[config.mk]
export PLATFORM = asap7
export DESIGN_NAME = weight_load_ctrl
export DESIGN_NICKNAME = d
export VERILOG_FILES = /design/src/rtl/cnn_pkg.sv /design/src/rtl/weight_load_ctrl.sv
export SDC_FILE = /design/constraint.sdc
export NUM_CORES = 1
export LEC_CHECK = 0
export ABC_AREA = 1
export BUFFER_PORTS_ARGS = -buffer_cell BUFx2_ASAP7_75t_R
export CORE_ASPECT_RATIO = 1.75
export CORE_MARGIN = 1.5
export CORE_UTILIZATION = 59
export CORNER = WC
export CTS_CLUSTER_SIZE = 20
export DETAILED_ROUTE_END_ITERATION = 8
export PLACE_DENSITY = 0.81
export SYNTH_ARGS = -nofsm -noshare
export SYNTH_HDL_FRONTEND = slang
export SYNTH_SLANG_ARGS = --single-unit
[constraint.sdc]
# times in ps, capacitances in fF
create_clock -name clk -period 495 [get_ports clk]
set_input_delay 123.75 -clock clk [delete_from_list [all_inputs] [get_ports clk]]
set_output_delay 123.75 -clock clk [all_outputs]
set_load 1 [all_outputs]
[src/rtl/cnn_pkg.sv]
// Shared types and default sizing for the CNN weight-load path.
package cnn_pkg;

    typedef logic signed [1:0] weight_t;

    typedef enum logic [1:0] {
        IDLE,
        COLLECT,
        WRITE,
        DONE
    } wl_state_t;

    localparam int DEF_KERNEL_SIZE  = 3;
    localparam int DEF_NUM_FEATURES = 10;

endpackage

[src/rtl/weight_load_ctrl.sv]
// Assembles a serial stream of 2-bit weights into one kernel per feature and
// issues one active-low memory write per kernel at consecutive addresses.
module weight_load_ctrl
    import cnn_pkg::*;
#(
    parameter int KERNEL_SIZE  = DEF_KERNEL_SIZE,
    parameter int NUM_FEATURES = DEF_NUM_FEATURES,
    localparam int K2 = KERNEL_SIZE * KERNEL_SIZE,
    localparam int AW = $clog2(NUM_FEATURES) + 1
) (
    input  logic          clk,
    input  logic          rst,
    input  logic          start,
    input  logic          abort,
    input  logic          w_valid,
    input  weight_t       w_data,
    output logic          w_ready,
    output logic [AW-1:0] address_w,
    output logic          feature_WrEn,
    output weight_t       weights_input [K2],
    output logic          busy,
    output logic          done,
    output logic          loaded
);

    localparam int EW = (K2 > 1) ? $clog2(K2) : 1;
    localparam logic [EW-1:0] ELEM_LAST = EW'(K2 - 1);
    localparam logic [AW-1:0] FEAT_LAST = AW'(NUM_FEATURES - 1);

    wl_state_t     state_q, state_d;
    logic [EW-1:0] elem_q, elem_d;
    logic [AW-1:0] feat_q, feat_d;
    logic [AW-1:0] addr_q, addr_d;
    logic          loaded_q, loaded_d;
    weight_t       buf_q  [K2];
    weight_t       buf_d  [K2];
    weight_t       wout_q [K2];
    weight_t       wout_d [K2];

    always_ff @(posedge clk or negedge rst) begin
        if (!rst) begin
            state_q  <= IDLE;
            elem_q   <= '0;
            feat_q   <= '0;
            addr_q   <= '0;
            loaded_q <= 1'b0;
            buf_q    <= '{default: '0};
            wout_q   <= '{default: '0};
        end else begin
            state_q  <= state_d;
            elem_q   <= elem_d;
            feat_q   <= feat_d;
            addr_q   <= addr_d;
            loaded_q <= loaded_d;
            buf_q    <= buf_d;
            wout_q   <= wout_d;
        end
    end

    always_comb begin
        state_d  = state_q;
        elem_d   = elem_q;
        feat_d   = feat_q;
        addr_d   = addr_q;
        loaded_d = loaded_q;
        buf_d    = buf_q;
        wout_d   = wout_q;
        if (abort) begin
            state_d  = IDLE;
            elem_d   = '0;
            feat_d   = '0;
            loaded_d = 1'b0;
        end else begin
            unique case (state_q)
                IDLE: begin
                    if (start) begin
                        state_d  = COLLECT;
                        elem_d   = '0;
                        feat_d   = '0;
                        loaded_d = 1'b0;
                    end
                end
                COLLECT: begin
                    if (w_valid) begin
                        for (int i = 0; i < K2; i++) begin
                            if (elem_q == EW'(i)) buf_d[i] = w_data;
                        end
                        if (elem_q == ELEM_LAST) begin
                            // Output registers load here so they are already
                            // stable for the whole WRITE cycle.
                            elem_d  = '0;
                            state_d = WRITE;
                            addr_d  = feat_q;
                            wout_d  = buf_d;
                        end else begin
                            elem_d = elem_q + 1'b1;
                        end
                    end
                end
                WRITE: begin
                    if (feat_q == FEAT_LAST) begin
                        state_d = DONE;
                    end else begin
                        feat_d  = feat_q + 1'b1;
                        state_d = COLLECT;
                    end
                end
                DONE: begin
                    loaded_d = 1'b1;
                    state_d  = IDLE;
                end
                default: state_d = IDLE;
            endcase
        end
    end

    // Strobes decode from the state register alone so they stay glitch-free
    // across the memory's negedge write.
    assign w_ready       = (state_q == COLLECT);
    assign feature_WrEn  = (state_q != WRITE);
    assign busy          = (state_q != IDLE);
    assign done          = (state_q == DONE);
    assign loaded        = loaded_q;
    assign address_w     = addr_q;
    assign weights_input = wout_q;

endmodule
== Word level (Yosys, flattened, before mapping) ==
Cells that the tools add are included.
Storage, ports and cells
  flip-flop bits (word level): 53
  bits in latches: 0
  bits in writable memories: 0
  ROM bits: 0
  bits of input ports: 7
  logic and storage cells: 82
  memories: 0
Cells by class
  add/sub/neg operators: 2
  multipliers: 0
  divide/modulo/power cells: 0
  order comparisons: 0
  equality and inequality tests: 17
  shift operators: 0
  muxes and demuxes: 27
  bitwise logic cells: 1
  reduce and logical (&&, ||, !) cells: 12
Operators by type and width (number)
  2-to-1 mux 2 bit: 14
  equality test 4 x 3 -> 1 bit, second input constant: 4
  2-to-1 mux 4 bit: 4
  2-to-1 mux 5 bit: 3
  AND reduction 3 bit: 4
  one-hot mux 5 bit (2 select lines): 1
  != test 3 bit, second input constant: 3
  nonzero test 3 bit: 3
  equality test 4 x 2 -> 1 bit, second input constant: 2
  one-hot mux 2 bit (4 select lines): 1
  one-hot mux 4 bit (2 select lines): 1
  adder 5 x 1 -> 5 bit, second input constant: 1
  equality test 5 x 4 -> 1 bit, second input constant: 1
  adder 4 x 1 -> 4 bit, second input constant: 1
  equality test 2 bit, second input constant: 2
  equality test 4 x 1 -> 1 bit, second input constant: 1
  equality test 4 bit, second input constant: 1
  logical NOT 4 bit: 1
  AND reduction 4 bit: 1
  != test 3 x 2 -> 1 bit, second input constant: 1
  equality test 2 x 1 -> 1 bit, second input constant: 1
  logical NOT 2 bit: 1
  2-to-1 mux 1 bit: 2
  != test 2 bit, second input constant: 1
  4 further kinds: 4

== Logic depth before layout (Yosys ltp) ==
Gate-level depths: netlist of the first run.
  depth in word-level cells: 5
  depth in mapped cells: 8
  mapped depth without buffers: 7

== Least setup slack after synthesis of the first run ==
Ideal clock, no wire load.
  kind: register -> register
  from: reg state_q[0]
  to: reg wout_q (netlist bit weights_input[3])
  library setup time: 38.1 ps
  arrival: 371.6 ps
  required time: 456.9 ps
  path slack: 85.2 ps
  stages on the path, launching flop included: 8
  path buffers: 1
  period minus slack after synthesis: 409.8 ps
  path through: DFFASRHQNx1 INVx2 NAND3x2 NOR2x2 NAND2x2 BUFx3 NAND2x1 OAI21x1
Between the ends
  word-level cells in the longest chain between the ends: 2
Ends and longest elaborated chain
  start: declaration: RTL line weight_load_ctrl.sv:30  | wl_state_t state_q, state_d;
  start signal: assignment: RTL line weight_load_ctrl.sv:50  | state_q <= state_d;
  equality test 2 x 1 -> 1 bit: RTL line weight_load_ctrl.sv:74  | unique case (state_q)
  AND reduction 4 bit (no line)
  end signal: assignment: RTL line weight_load_ctrl.sv:56  | wout_q <= wout_d;
  end: declaration: RTL line weight_load_ctrl.sv:37  | weight_t wout_q [K2];
Every way passes these cells.
A chain may end at the register's enable or synchronous reset.

== Final worst setup path of the first run ==
  from: reg state_q[1]
  to: out w_ready
Between the ends
  word-level cells in the longest chain between the ends: 1
Ends and longest elaborated chain
  equality test 2 x 1 -> 1 bit: RTL line weight_load_ctrl.sv:119  | assign w_ready = (state_q == COLLECT);
  end: declaration: RTL line weight_load_ctrl.sv:17  | output logic w_ready,
Every way passes these cells.

==> out/results.tsv, run 1 <==
metric	value	unit
run status	finished clean	
unrepaired setup endpoints after global routing	no	
Critical Path Slowest Stage Cell	DFFASRHQNx1	
Most used DFF post-synth	DFFASRHQNx1	
num ports	35	
Synth area leader	DFFASRHQNx1	
DRT Pass-1 Iters	2	
CP top delay family	flip-flops	
final non-filler cell total	508	
Critical path buffers and inverters	2	
post-route cell area	52.4	um2
Hold Violations, Final	0	
switching pwr	116	uW
ys async rst share	1.00	
setup tns final	0	ps
FF-to-FF End	weights_input[15]	
r2r worst-path depth	7	
register area share after synthesis	0.451	
HPWL after DPL	587	um
Final period util	0.954	
CTS buffer count	5	
Post-Syn Area	44.6	um2
worst skew pair latency	85	ps
crit-path cells	INVx1 > NOR2x1 > BUFx2	
crit path launch	state_q[1]	
total global routing overflow	0	
sw frac	0.440	
number of global-route vias before repair	2733	
global-route wire length before repair	1250	um
IO Port Bufs	34	
Clock transition at path regs	44	ps
Detailed Route WL	727	um
CTS tree	built	
Clock Root Buffer	BUFx4	
top cells by area, synth	DFFASRHQNx1 (45%), OAI21x1 (15%), NAND2x1 (12%)	
WL/cell	1.43	um
Core Footprint	74.1	um2
routed wire length on M4	45	um
pin count of the biggest net entering global routing	32	
R2R setup slack	69	ps
Max FO, Critical Path	6	
Sink Count	53	
CP startpoint kind	flip-flop	
Final GP Congestion	0.562	
Yosys reg bits	53	
die area	139	um2
maximum clock insertion buffer count	2	
Leak Pwr	557	nW
share of layout cells above drive strength 1	0.156	
htree depth	2	
DRT M2 WL	253	um
Max Fclk	2120	MHz
Comb power frac	0.426	
final setup fails	0	
effective utilization at floorplan	0.602	
Worst VDD drop	2290	uV
Arr. time, crit path	349	ps
CP Capture Type	output pin	
max-slew violations	0	
Least-Margin Pin Slew	159	ps
reg2reg start	elem_q[2]	
Avg Cell Area, Syn	0.134	um2
cells after synthesis	333	
clk_skew	5.65	ps
Area growth syn-to-layout	17.6	%
power per cell area	5050	mW/mm2
Vias per Instance	5.67	
worst path required time	371	ps
drt drc	0	
routed length on M3	408	um
via count	2882	
max cap viols	0	
Synth top area share	0.451	
crit path kind	flip-flop to output pin	
1st-iter DRT viols	46	
die extent in x	9.57	um
Tot GR Track Use	0.0691	
CTS hold repair buffers	0	
Synth top cells by count	INVx1 (62), NAND2x1 (59), OAI21x1 (57), DFFASRHQNx1 (53), NOR2x1 (33)	
die height	14.5	um
post-layout minimum cycle time	472	ps
Yosys warnings	1	
Post-DP Area	51.4	um2
Clk pwr share	0.186	
Final nets	430	
placed cell count	497	
max incr delay on CP	145	ps
top-count cell post-synth	INVx1	
Seq pwr share	0.387	
Cell Rows	42	
Max-Slew Margin vs Limit	0.504	
internal power	148	uW
Yosys cell types	19	
Hold WC Path Type	primary input to asynchronous set/reset pin	
antenna viol nets, final	0	
Inserted Diodes	0	
## final cells by class
class | count | area (um2)
inverters | 64 | 2.83
tie cells | 53 | 2.32
flip-flops and latches | 53 | 20.1
fillers | 425 | 21.7
multi-input cells | 205 | 20.8
clock inverters | 3 | 0.262
clock buffers | 5 | 0.510
well taps | 84 | 2.45
repair buffers | 41 | 3.16
## cells in the final DEF, fill, tap and decap left out, types with 2 or more instances in the layout
cell type	netlist	layout
OA21x2	2	2
AO21x1	10	10
NAND3x1	3	3
NOR2x1	33	33
INVx2	2	2
TIEHIx1	1	53
NAND2x1	59	59
INVx4	0	3
BUFx6f	0	2
BUFx4	0	5
DFFASRHQNx1	53	53
AND2x2	10	10
OR3x1	8	8
OAI21x1	57	57
AOI21x1	19	19
BUFx3	6	2
INVx1	62	62
BUFx2	4	37
## routing by layer
layer  GRT usage  vias up  share of wire
M4        0.0195       23          0.062
M1             -     1150              -
M6             0        0              0
M2         0.140     1603           0.35
M5        0.0220        0          0.026
M7             0        -              0
M3         0.152      106           0.56
## through the flow
| stage | hold WS (ps) | power [mW] | setup WS (ps) | utilization |
|---|---|---|---|---|
| CTS | 53.3 | 0.263 | 15.9 | 0.704 |
| finish | 52.1 | 0.265 | 22.7 | 0.707 |
| global route | 54.3 | 0.276 | 5.37 | 0.707 |
| detailed placement | 83.4 | 0.215 | 47.2 | 0.694 |
| floorplan | 79.4 | 0.199 | 85.2 | - |
| global placement | 82.1 | 0.213 | 51.6 | 0.694 |
## worst reg2reg max path, stage by stage, from the launching register on
cell and delay, ps:
DFFASRHQNx1 126, INVx1 51, NOR2x1 35, AND2x2 46
NAND2x2 23, BUFx3 66, NAND2x1 33, OAI21x1 16
## logic make-up (layout without fill, tap and decap cells)
logic type / Yosys count / count (layout) / synth area share
compound gates: 88 / 88 / 0.223
buf+inv: 74 / 113 / 0.0818
flops: 53 / 53 / 0.451
other cells: 1 / 53 / 0.000981
simple gates: 117 / 117 / 0.243
## worst max path at each step
stage | end | slack (ps) | cells after the start
floorplan | weights_input[3] | 85 | 7
global placement | buf_q[1] | 52 | 7
detailed placement | buf_q[1] | 47 | 7
CTS | feature_WrEn | 16 | 4
global route | w_ready | 5 | 3
finish | w_ready | 23 | 3
## power groups by stage
stage / logic, mW / registers (mW) / clock network, mW
6_report: 0.113 / 0.103 / 0.0493
5_1_grt: 0.120 / 0.104 / 0.0530
4_1_cts: 0.110 / 0.103 / 0.0503
3_5_place_dp: 0.109 / 0.105 / 0
3_3_place_gp: 0.108 / 0.105 / 0
2_1_floorplan: 0.0965 / 0.102 / 0
## sequential cells by signal, indices dropped and copies added (netlist names)
name,cells
elem_q,4
state_q,2
buf_q,18
feat_q,5
loaded,1
address_w,5
weights_input,18
## repair_timing
item                                   in CTS  in global routing
setup endpoints to repair                   0                  1
gates resized for setup                     0                  0
setup buffers                               0                  3
endpoints found under the hold margin       0                  0
Note: power is estimated with default switching activity, not from simulation.
==> run 2, diff against run 1 <==
Settings changed: PLACE_DENSITY 0.81 to not set, PLACE_DENSITY_LB_ADDON set to 0.08, SLEW_MARGIN set to 5.
==> run 2 against run 1 <==
Via count shrank 1.6%. Highest routed layer unchanged. Clock power grew 20%. Clock skew shrank 0.20 ps. Register-to-register slack lost 7 ps. Maximum frequency shrank 0.55%. Cell area is essentially flat. Worst hold slack gained 8.3 ps. Global-route usage grew 0.20 points. Cell count shrank 0.59%. Critical path type unchanged. Sequential share of layout area is essentially flat. Sequential power is essentially flat.
==> out/results.tsv, run 2 (synthesis results as in run 1) <==
metric	value	unit	change
Comb power frac	0.402		was 0.426
CTS buffer count	5		unchanged
Leak Pwr	559	nW	was 557 nW
1st-iter DRT viols	11		was 46
CTS resizes	0		unchanged
die height	14.5	um	unchanged
switching pwr	114	uW	was 116 uW
CP startpoint kind	flip-flop		unchanged
crit-path cells	INVx1 > NOR2x1 > BUFx2		unchanged
pre-CTS setup slack	45.3	ps	was 47.2 ps
setup slack after layout	20.1	ps	was 22.7 ps
worst path required time	371	ps	about the same
Cell Rows	42		unchanged
Max Fclk	2110	MHz	was 2120 MHz
max cap viols	0		unchanged
via count	2837		was 2882
die extent in x	9.57	um	unchanged
drt drc	0		unchanged
Final period util	0.959		was 0.954
Hold Violations, Final	0		unchanged
antenna viol nets, final	0		unchanged
DRT Pass-1 Iters	2		unchanged
HPWL after DPL	601	um	was 587 um
internal power	158	uW	was 148 uW
Clock transition at path regs	41	ps	was 44 ps
Vias per Instance	5.62		was 5.67
power per cell area	5190	mW/mm2	was 5050 mW/mm2
FF-to-FF End	buf_q[4]		was weights_input[15]
setup bufs post-CTS	0		unchanged
Least-Margin Pin Slew	175	ps	was 159 ps
Inserted Diodes	0		unchanged
Clk pwr share	0.218		was 0.186
Clock Root Buffer	BUFx4		unchanged
Core Footprint	74.1	um2	unchanged
post-layout minimum cycle time	475	ps	was 472 ps
r2r worst-path depth	6		was 7
final non-filler cell total	505		was 508
num ports	35		unchanged
max-slew violations	0		unchanged
Area growth syn-to-layout	17.5	%	was 17.6%
crit path kind	flip-flop to output pin		unchanged
max incr delay on CP	144	ps	was 145 ps
Worst VDD drop	2220	uV	was 2290 uV
Critical path buffers and inverters	2		unchanged
Final nets	427		was 430
commonest non-fill, non-tap cell in the layout	INVx1		unchanged
pin count of the biggest net entering global routing	33		was 32
WL/cell	1.46	um	was 1.43 um
Max FO, Critical Path	6		unchanged
CTS hold repair buffers	0		unchanged
Critical Path Slowest Stage Cell	DFFASRHQNx1		unchanged
maximum clock insertion buffer count	2		unchanged
placed cell count	497		unchanged
Max-Slew Margin vs Limit	0.454		was 0.504
CTS tree	built		unchanged
total global routing overflow	0		unchanged
global-route wire length before repair	1280	um	was 1250 um
CP Capture Type	output pin		unchanged
R2R setup slack	63	ps	was 69 ps
Sink Count	53		unchanged
effective utilization at floorplan	0.602		unchanged
run status	finished clean		unchanged
share of layout cells above drive strength 1	0.150		was 0.156
Final GP Congestion	0.564		was 0.562
setup tns final	0	ps	unchanged
htree depth	2		unchanged
clk_skew	5.46	ps	was 5.65 ps
number of global-route vias before repair	2850		was 2733
commonest cells after routing, fill and taps aside	INVx1 (62), NAND2x1 (59), OAI21x1 (57), DFFASRHQNx1 (53), TIEHIx1 (53)		unchanged
die area	139	um2	unchanged
CP top delay family	flip-flops		unchanged
unrepaired setup endpoints after global routing	no		unchanged
worst skew pair latency	85	ps	about the same
Seq pwr share	0.379		was 0.387
Detailed Route WL	737	um	was 727 um
IO Port Bufs	34		unchanged
sw frac	0.418		was 0.440
reg2reg start	state_q[0]		was elem_q[2]
Hold WC Path Type	primary input to asynchronous set/reset pin		unchanged
final setup fails	0		unchanged
Tot GR Track Use	0.0711		was 0.0691
Arr. time, crit path	351	ps	was 349 ps
-- run 2: layer usage --
layer	up-vias	GRT usage	wire (um)
M7	-	0	0
M6	0	0	0
M5	0	0.0187	16
M4	23	0.0205	45
M3	106	0.171	438
M2	1564	0.130	237
M1	1144	-	-
-- run 2: worst max path at each step --
| stage | startpoint | end | cells after the start |
|---|---|---|---|
| 6_report | state_q[1] | w_ready | 3 |
| 5_1_grt | state_q[0] | feature_WrEn | 4 |
| 4_1_cts | state_q[1] | w_ready | 3 |
| 3_5_place_dp | abort | buf_q[1] | 7 |
| 3_3_place_gp | abort | buf_q[0] | 7 |
| 2_1_floorplan | state_q[0] | weights_input[3] | 7 |
-- run 2: final cells by class --
type                    instances  area (um2)
repair buffers                 38        2.92
multi-input cells             205        20.8
flip-flops and latches         53        20.1
inverters                      64        2.83
fillers                       441        21.7
clock buffers                   8       0.991
well taps                      84        2.45
tie cells                      53        2.32
-- run 2: stage by stage --
stage	instance area, um2	hold WS (ps)	utilization	power (mW)
6_report	52.4	60.4	0.707	0.272
3_5_place_dp	51.4	81.9	0.694	0.215
2_1_floorplan	46.8	79.4	-	0.199
3_3_place_gp	51.4	81.2	0.694	0.213
4_1_cts	52.4	59.6	0.707	0.273
5_1_grt	52.4	60.7	0.707	0.283
-- run 2: power groups by stage --
stage / sequential [mW] / clock [mW] / combinational [mW]
2_1_floorplan: 0.102 / 0 / 0.0965
3_3_place_gp: 0.105 / 0 / 0.108
3_5_place_dp: 0.105 / 0 / 0.110
4_1_cts: 0.103 / 0.0600 / 0.110
5_1_grt: 0.104 / 0.0629 / 0.116
6_report: 0.103 / 0.0594 / 0.109
